## config.mk

```make
export PLATFORM = ihp-sg13g2
export DESIGN_NAME = controlador_reproducao
export DESIGN_NICKNAME = d
export VERILOG_FILES = /design/src/rtl/controlador_reproducao.sv
export SDC_FILE = /design/constraint.sdc
export NUM_CORES = 1
export LEC_CHECK = 0
export BUFFER_PORTS_ARGS = -buffer_cell sg13g2_buf_2
export CAP_MARGIN = 20
export CORE_MARGIN = 24
export CORE_UTILIZATION = 30
export CTS_CLUSTER_SIZE = 4
export DETAILED_ROUTE_END_ITERATION = 8
export GPL_ROUTABILITY_DRIVEN = 1
export GPL_TIMING_DRIVEN = 0
export PLACE_DENSITY_LB_ADDON = 0.3
export SKIP_CTS_REPAIR_TIMING = 1
export SLEW_MARGIN = 20
export SYNTH_ARGS = -nofsm -noshare
export SYNTH_HDL_FRONTEND = slang
export SYNTH_SLANG_ARGS = --single-unit
```

## constraint.sdc

```tcl
create_clock -name clk -period 1.2 [get_ports clk]
set_input_delay 0.36 -clock clk [delete_from_list [all_inputs] [get_ports clk]]
set_output_delay 0.36 -clock clk [all_outputs]
set_load 0.005 [all_outputs]
```

## src/rtl/controlador_reproducao.sv

```systemverilog
// controlador_reproducao
// Playback controller for the per-song address counter. It turns the
// play/pause, next and previous buttons into the counter's count enable and
// a one-cycle restart pulse. It drives the song index that forms the upper
// address bits, and it advances the playlist when the counter reports the
// end of a song. It runs in the 3 kHz address clock domain.
//
// Ports:
//   clk            3 kHz system clock
//   reset          synchronous, active-high reset
//   play_pause     play/pause button (level, active-high)
//   prox           next-track button (level, active-high)
//   ant            previous-track button (level, active-high)
//   repetir        1 = wrap to song 0 after the last song, 0 = stop
//   fim_musica     end-of-song flag from the address counter
//   endereco_atual current in-song address from the address counter
//   count          count enable to the address counter
//   reset_endereco one-cycle restart pulse to the address counter
//   musica         current song index (upper address bits)
//   tocando        high while playing
//   troca          one-cycle pulse when the song changes or restarts
module controlador_reproducao #(
  parameter int NUM_MUSICAS  = 4,
  parameter int MUSICA_W     = 2,
  parameter int LIMIAR_VOLTA = 9000
) (
  input  logic                clk,
  input  logic                reset,
  input  logic                play_pause,
  input  logic                prox,
  input  logic                ant,
  input  logic                repetir,
  input  logic                fim_musica,
  input  logic [21:0]         endereco_atual,
  output logic                count,
  output logic                reset_endereco,
  output logic [MUSICA_W-1:0] musica,
  output logic                tocando,
  output logic                troca
);

  typedef enum logic [1:0] {
    PARADO  = 2'd0,
    TOCANDO = 2'd1,
    PAUSADO = 2'd2
  } state_t;

  localparam logic [MUSICA_W-1:0] ULTIMA = MUSICA_W'(NUM_MUSICAS - 1);
  localparam logic [21:0]         LIMIAR = 22'(LIMIAR_VOLTA);

  state_t              state, state_next;
  logic [MUSICA_W-1:0] musica_next;
  logic                restart_next;

  logic play_pause_q, prox_q, ant_q, fim_q;
  logic ev_play_pause, ev_prox, ev_ant, ev_fim;

  logic [MUSICA_W-1:0] musica_mais, musica_menos, musica_anterior;

  // Rising-edge events: a held button fires only once.
  assign ev_play_pause = play_pause & ~play_pause_q;
  assign ev_prox       = prox & ~prox_q;
  assign ev_ant        = ant & ~ant_q;
  assign ev_fim        = fim_musica & ~fim_q;

  // Song selection helpers with wrap-around. "Previous" past the address
  // threshold means restart the current song rather than go back one.
  always_comb begin
    musica_mais     = (musica == ULTIMA) ? '0 : musica + 1'b1;
    musica_menos    = (musica == '0) ? ULTIMA : musica - 1'b1;
    musica_anterior = (endereco_atual >= LIMIAR) ? musica : musica_menos;
  end

  // Next-state logic. The if/else chain encodes event priority
  // fim_musica > prox > ant > play_pause; lower-priority events in the same
  // cycle are dropped. End-of-song only matters while playing, so an
  // ignored end-of-song does not block a button press.
  always_comb begin
    state_next   = state;
    musica_next  = musica;
    restart_next = 1'b0;
    case (state)
      PARADO: begin
        if (ev_prox) begin
          musica_next  = musica_mais;
          restart_next = 1'b1;
        end else if (ev_ant) begin
          musica_next  = musica_menos;
          restart_next = 1'b1;
        end else if (ev_play_pause) begin
          state_next   = TOCANDO;
          restart_next = 1'b1;
        end
      end
      TOCANDO: begin
        if (ev_fim) begin
          musica_next  = musica_mais;
          restart_next = 1'b1;
          if (musica == ULTIMA && !repetir) begin
            state_next = PARADO;
          end
        end else if (ev_prox) begin
          musica_next  = musica_mais;
          restart_next = 1'b1;
        end else if (ev_ant) begin
          musica_next  = musica_anterior;
          restart_next = 1'b1;
        end else if (ev_play_pause) begin
          state_next = PAUSADO;
        end
      end
      PAUSADO: begin
        if (ev_prox) begin
          musica_next  = musica_mais;
          restart_next = 1'b1;
        end else if (ev_ant) begin
          musica_next  = musica_anterior;
          restart_next = 1'b1;
        end else if (ev_play_pause) begin
          state_next = TOCANDO;
        end
      end
      default: begin
        state_next  = PARADO;
        musica_next = '0;
      end
    endcase
  end

  // State and registered outputs. During reset the edge-detect registers
  // track their live inputs so a button held through reset never fires.
  // Count is suppressed during a restart cycle even while playing.
  always_ff @(posedge clk) begin
    play_pause_q <= play_pause;
    prox_q       <= prox;
    ant_q        <= ant;
    fim_q        <= fim_musica;
    if (reset) begin
      state          <= PARADO;
      musica         <= '0;
      count          <= 1'b0;
      reset_endereco <= 1'b0;
      troca          <= 1'b0;
      tocando        <= 1'b0;
    end else begin
      state          <= state_next;
      musica         <= musica_next;
      reset_endereco <= restart_next;
      troca          <= restart_next;
      tocando        <= (state_next == TOCANDO);
      count          <= (state_next == TOCANDO) && !restart_next;
    end
  end

endmodule

```

Word level (Yosys, flattened, before mapping)
Index checks and enable logic that the tools add are counted.
Storage, ports and cells
  word-level logic and storage cells: 57
  flip-flop bits (word level): 11
  output and inout bits: 6
  input port bits: 29
  memories kept: 0
  bits in writable memories: 0
  ROM bits: 0
  bits in latches: 0
Cells by class
  shift-type cells: 0
  bitwise gates (word level): 8
  reductions and logical operators: 7
  div/mod/pow operators: 0
  magnitude comparators: 1
  multipliers: 0
  eq/ne operators: 5
  muxes and demuxes: 25
  add/sub/neg operators: 2
Operators with widths (count)
  $mux 2: 16
  $ge 22x14->1 const B: 1
  $mux 1: 6
  $pmux 2 s3: 1
  $and 1x1->1: 4
  $eq 2x1->1 const B: 2
  $eq 2x2->1 const B: 2
  $logic_not 2->1: 2
  $not 1->1: 4
  $pmux 2 s2: 1
  $ne 3x3->1 const B: 1
  $pmux 1 s3: 1
  $add 2x1->2 const B: 1
  $logic_and 1x1->1: 2
  $logic_not 1->1: 2
  $reduce_or 2->1: 1
  $sub 2x1->2 const B: 1

Depth between registers and ports, before layout
Gate-level depths: netlist (run 1).
  word-level depth: 9
  depth in mapped cells: 6
  depth with buffers taken out: 5

Worst setup path before layout (run 1)
No wires, ideal clock.
  kind: input to register
  start point: input endereco_atual[17]
  end point: register musica[1]
  setup time: 0.133 ns
  data required time: 1.067 ns
  path slack: 0.107 ns
  arrival time: 0.960 ns
  path buffers: 0
  stages on the path: 5
  cells stage by stage: nor4_2 > and2_1 > nand4_1 > o21ai_1 > nand4_1
On the way
  cells in the longest elaborated chain, start to end: 6
Ends and longest elaborated chain
  from (decl): line 34  | input logic [21:0] endereco_atual,
  $ge 22x14->1 (*): line 71  | musica_anterior = (endereco_atual >= LIMIAR) ? musica : musica_menos;
  $mux 2 (*): line 71
  $mux 2 (*): line 105, 116
  $mux 2 (*): line 102  | end else if (ev_prox) begin
  $mux 2: line 96  | if (ev_fim) begin
  $pmux 2 s3 (*): line 82  | case (state)
  to (signal assigned): line 147  | musica <= musica_next;
  to (decl): line 37  | output logic [MUSICA_W-1:0] musica,
Mark *: on every way between the ends. The rest lies on a longest branch, timed or not.
A chain may end at the register's enable or synchronous reset.

Worst setup path after layout (run 1)
Ends and elaborated chain as after synthesis.

==> results of run 1 <==
[layer usage]
metal | vias to the layer above | wire length, µm | track usage
Metal5 | - | 0 | 0
Metal4 | 0 | 21 | 0
Metal3 | 4 | 985 | 0.04151
Metal2 | 275 | 1797 | 0.09256
Metal1 | 372 | - | -
[worst min-delay path by stage]
stage / from / endpoint / slack, ns / depth (start not counted)
finish: play_pause / play_pause_q / 0.29 / 1
global route: play_pause / play_pause_q / 0.27 / 1
CTS: play_pause / play_pause_q / 0.28 / 1
detailed placement: play_pause_q / state[1] / 0.38 / 3
global placement: play_pause_q / state[1] / 0.37 / 3
floorplan: play_pause_q / state[1] / 0.33 / 3
[registers in the layout, indices dropped and copies added, names as in the netlist]
register	flops
ant_q	1
count	1
fim_q	1
musica	2
play_pause_q	1
prox_q	1
state	2
troca	1
[kinds of logic (layout without fill, tap and decap cells)]
logic type	after synthesis	in the layout	synth area share
other	1	10	0.006098
flip-flops	10	10	0.4116
multiplexers	1	1	0.01524
AO/OA/AOI/OAI	14	14	0.1174
AND/OR/NAND/NOR	46	46	0.3872
buffers and inverters	6	42	0.03811
XOR/XNOR	2	2	0.02439
[area by class of cell]
| type | count | area (µm²) | area share |
|---|---|---|---|
| inverters | 3 | 16.33 | 0.01029 |
| plain buffers | 3 | 29.03 | 0.01829 |
| tie cells | 10 | 72.58 | 0.04571 |
| multi-input cells | 63 | 656.8 | 0.4137 |
| clock buffers | 3 | 27.22 | 0.01714 |
| repair buffers | 33 | 295.7 | 0.1863 |
| flip-flops and latches | 10 | 489.9 | 0.3086 |
[power by group through the flow]
stage	logic (mW)	clock network (mW)	registers [mW]
after global placement	0.126	0	0.487
after CTS	0.133	0.130	0.480
after detailed placement	0.132	0	0.488
after floorplan	0.0721	0	0.486
after global routing	0.148	0.141	0.481
final	0.133	0.122	0.480
[per-stage QoR]
| step | utilization | setup slack, ns | total power [mW] | TNS (ns) | cell area (µm²) |
|---|---|---|---|---|---|
| after floorplan | - | 0.1071 | 0.5577 | 0 | 1256 |
| after global placement | 0.4041 | -0.03674 | 0.6131 | -0.03674 | 1537 |
| after detailed placement | 0.4079 | -0.05636 | 0.6198 | -0.06419 | 1551 |
| after CTS | 0.4151 | 0.05077 | 0.7422 | 0 | 1579 |
| after global routing | 0.4175 | 0.01076 | 0.7694 | 0 | 1588 |
| final | 0.4175 | 0.09706 | 0.7344 | 0 | 1588 |
[placed cells by master, fill, tap and decap left out, types with 4 or more instances in the layout]
master    Yosys  final
dfrbpq_1     10     10
o21ai_1       8      8
buf_2         0     34
nand2b_1      5      5
nor3_1        6      6
nor2b_1       5      4
tiehi         1     10
buf_1         2      4
nand4_1       6      6
nor2_1        6      6
==> impl_metrics.csv, run 1 <==
group,metric,value,unit
yosys,yosysMostFrequentCell,"dfrbpq_1",
yosys,synth_area,1190,µm²
setup_path,ff2ff_setup_slack,0.11,ns
floorplanning,row_count,16,
setup_path,startpoint_type,"input pin",
floorplanning,start_util,0.3130,
yosys,synthFlopType,"dfrbpq_1",
placement,dp_hpwl,2415,µm
floorplanning,fp.coreArea,3803,µm²
global_routing,grt_pass1_wl,4233,µm
power,p_comb_frac,0.181,
setup_path,crit_start,"endereco_atual[17]",
timing,tightest_slew,0.2418,ns
routing,first_iter_violations,29,
timing,fin_crit_sh,0.9191,
power,p_switching,144.9,µW
timing,setup-violations-final,0,
cts,clock_latency,0.16,ns
floorplanning,die_w,111.0,µm
cells_and_area,n_antenna_cell,0,
global_routing,antenna_found_initial,0,
cts,numCtsBuffers,3,
setup_path,cp_max_fo,4,
power,p_sw_frac,0.1973,
power,peakVddDrop,2.097,mV
routing,antenna_left,0,
yosys,yosys_warnings,1,
routing,drc_errors,0,
cells_and_area,drive_above_1_share,0.3280,
timing,slew_viol_final,0,
setup_path,worstSetupEndpointType,"flop",
yosys,synth_cells,80,
setup_path,path_cells,"buf_2 -> nor4_2 -> and2_1 -> nand4_1 -> o21ai_1 -> nand4_1",
floorplanning,die_area,12320,µm²
yosys,yosys-top-cells-area,"dfrbpq_1 (41%), o21ai_1 (6.1%), nand4_1 (5.5%), nor3_1 (4.6%), nand2b_1 (3.8%)",
setup_path,cp.buffers_inverters,1,
power,power_frac_seq,0.654,
timing,fin_worst_skew,0.003369,ns
routing,routed_wl,2804,µm
setup_path,cp.required,1.24,ns
timing,max_slew_margin,0.9036,
routing,avgRoutedWirePerCell,22.43,µm
routing,first_pass_iters,4,
global_routing,grt_usage,0.03190,
setup_path,timing.rr.start,"state[0]",
yosys,yosys-top-cells-count,"dfrbpq_1 (10), o21ai_1 (8), nand4_1 (6), nor2_1 (6), nor3_1 (6)",
power,p_int,589.4,µW
timing,rsz0062_at_grt,"no",
setup_path,slowest_stage,"nand4_1",
routing,vias_per_cell,5.208,
placement,port_buffers,31,
yosys,synth-seq-cells,10,
setup_path,cp_top_family,"simple AND/OR/NAND/NOR gates",
setup_path,setup.worst_path.end,"musica[1]",
yosys,seq_area_frac_synth,0.4116,
timing,fmax,0.9067,GHz
cts,htree_levels,1,
global_routing,grt_pass1_vias,654,
setup_path,cp.depth,6,
cts,clkSlewWorstSetupHoldPaths,0.06,ns
cts,clock-sinks,10,
power,power_density,462.6,nW/µm²
hold_path,min_path_type,"input pin to flop",
cells_and_area,finish.net_count,156,
cells_and_area,instances_no_fill,125,
setup_path,r2r_end,"musica[1]",
timing,fanout_violations,0,
placement,gp_congestion,0.4820,
global_routing,grt_max_degree,9,
power,leakagePower,145.3,nW
setup_path,cp.arrival,1.15,ns
cts,clockRootBuffer,"buf_2",
setup_path,crit_type,"input pin to flop",
timing,fin_crit,1.103,ns
cells_and_area,syn2layout_area_growth,33.38,%
timing,whs,0.2874,ns
timing,hold_violations,0,
floorplanning,nWellTaps,0,
setup_path,cp_slowest_stage_delay,0.23,ns
power,power.share.clock,0.166,
yosys,synth_top_area_frac,0.4116,
yosys,synth_cell_types,24,
setup_path,cp_common_cell,"nand4_1",
run,cap_viol_max_count,0,
cells_and_area,fillers,247,
global_routing,overflow,0,
yosys,syn_avg_cell_area,14.88,µm²
run_status,status,"finished, final reports clean",
setup_path,r2r_cells,7,
placement,place_inst,122,
yosys,synth_top_area_cell,"dfrbpq_1",
floorplanning,io_pins,35,
cts,clk_path_buf_depth,2,
floorplanning,die_h,111.0,µm
routing,via_count,651,
cts,cts_tree,"done",
Power figures use the tool's default switching activity.
==> run 2: changes to the inputs <==
--- a/config.mk
+++ b/config.mk
@@ -9,6 +9,8 @@
 export CAP_MARGIN = 20
 export CORE_MARGIN = 24
 export CORE_UTILIZATION = 30
+export CTS_BUF_LIST = sg13g2_buf_4
+export CTS_CLUSTER_DIAMETER = 50
 export CTS_CLUSTER_SIZE = 4
 export DETAILED_ROUTE_END_ITERATION = 8
 export GPL_ROUTABILITY_DRIVEN = 1
==> impl_metrics.csv, run 2 (same netlist as run 1, synthesis figures left out) <==
group,metric,value,unit
floorplanning,row_count,16,
cells_and_area,biggestRegsByFlops,"musica (2), state (2)",
cts,clock_latency,0.17,ns
timing,hold_violations,0,
cells_and_area,instances_no_fill,125,
floorplanning,nWellTaps,0,
setup_path,startpoint_type,"input pin",
global_routing,grt_max_degree,9,
cells_and_area,syn2layout_area_growth,34.45,%
timing,fin_ws,0.09763,ns
cts,clkSlewWorstSetupHoldPaths,0.04,ns
timing,slew_viol_final,0,
power,peakVddDrop,2.390,mV
timing,setup-violations-final,0,
cts,clk_path_buf_depth,2,
cells_and_area,register_area,489.9,µm²
run,cap_viol_max_count,0,
routing,drc_errors,0,
power,leakagePower,145.0,nW
placement,place_area,1551,µm²
cts,cts_tree,"done",
setup_path,crit_type,"input pin to flop",
cells_and_area,multi_input_area,651.4,µm²
cts,htree_levels,1,
cells_and_area,final_common_cell,"buf_2",
global_routing,grt_pass1_wl,4269,µm
cts,clockRootBuffer,"buf_4",
placement,gp_congestion,0.4820,
placement,dp_hpwl,2415,µm
placement,place_ws,-0.05636,ns
timing,fin_crit,1.102,ns
run_status,status,"finished, final reports clean",
cells_and_area,n_antenna_cell,0,
timing,max_slew_margin,0.9042,
global_routing,overflow,0,
power,power.total,779.3,µW
routing,antenna_left,0,
setup_path,cp_max_fo,4,
timing,whs,0.2836,ns
cells_and_area,drive_above_1_share,0.3280,
routing,via_count,670,
floorplanning,die_w,111.0,µm
global_routing,grt_usage,0.03232,
floorplanning,die_h,111.0,µm
cts,numCtsBuffers,3,
setup_path,worstSetupEndpointType,"flop",
floorplanning,io_pins,35,
cells_and_area,final_util,0.4208,
routing,avgRoutedWirePerCell,22.58,µm
cells_and_area,final_cell_mix,"buf_2 (32), dfrbpq_1 (10), tiehi (10)",
hold_path,min_path_type,"input pin to flop",
timing,rsz0062_at_grt,"no",
cts,clock-sinks,10,
timing,setup_tns,0,ns
timing,fmax,0.9071,GHz
setup_path,cp.required,1.24,ns
timing,fanout_violations,0,
floorplanning,die_area,12320,µm²
placement,place_inst,122,
routing,first_pass_iters,4,
floorplanning,fp.coreArea,3803,µm²
global_routing,grt_pass1_vias,663,
setup_path,cp.arrival,1.14,ns
routing,routed_wl,2823,µm
cells_and_area,fin_area,1600,µm²
floorplanning,start_util,0.3130,
timing,tightest_slew,0.2401,ns
timing,fin_crit_sh,0.9186,
global_routing,antenna_found_initial,0,
routing,first_iter_violations,37,
cells_and_area,fillers,247,
power,power_density,487.0,nW/µm²
timing,fin_worst_skew,0.001023,ns
routing,vias_per_cell,5.360,
placement,port_buffers,31,
cells_and_area,finish.net_count,156,
## run 2: area by class of cell
| cell class | count | share of cell area |
|---|---|---|
| inverter | 3 | 0.01020 |
| tie | 10 | 0.04535 |
| clock buffer | 3 | 0.02721 |
| multi-input combinational | 63 | 0.4070 |
| sequential | 10 | 0.3061 |
| timing repair buffer | 33 | 0.1859 |
| buffer | 3 | 0.01814 |
## run 2: final timing paths
path                 startpoint           end  slack [ns]  cells after the start
max reg2reg            state[0]     musica[1]        0.14                      7
min reg2reg        play_pause_q      state[1]        0.39                      3
min                  play_pause  play_pause_q        0.28                      1
max          endereco_atual[17]     musica[1]         0.1                      6
## run 2: worst max-delay path: stages
cell and delay (ns):
buf_2 0.06, nor4_2 0.13, and2_1 0.11, nand4_1 0.23, o21ai_1 0.15, nand4_1 0.11
## run 2: where the power goes
group,switching [mW],internal (mW)
Sequential,0.0106,0.472
Clock,0.0726,0.0917
Combinational,0.0621,0.0704
## run 2: per-layer routing
| layer | global-route usage | vias up | wire (µm) |
|---|---|---|---|
| Metal2 | 0.09449 | 279 | 1770 |
| Metal5 | 0 | - | 0 |
| Metal3 | 0.04151 | 18 | 1001 |
| Metal1 | - | 373 | - |
| Metal4 | 0 | 0 | 51 |
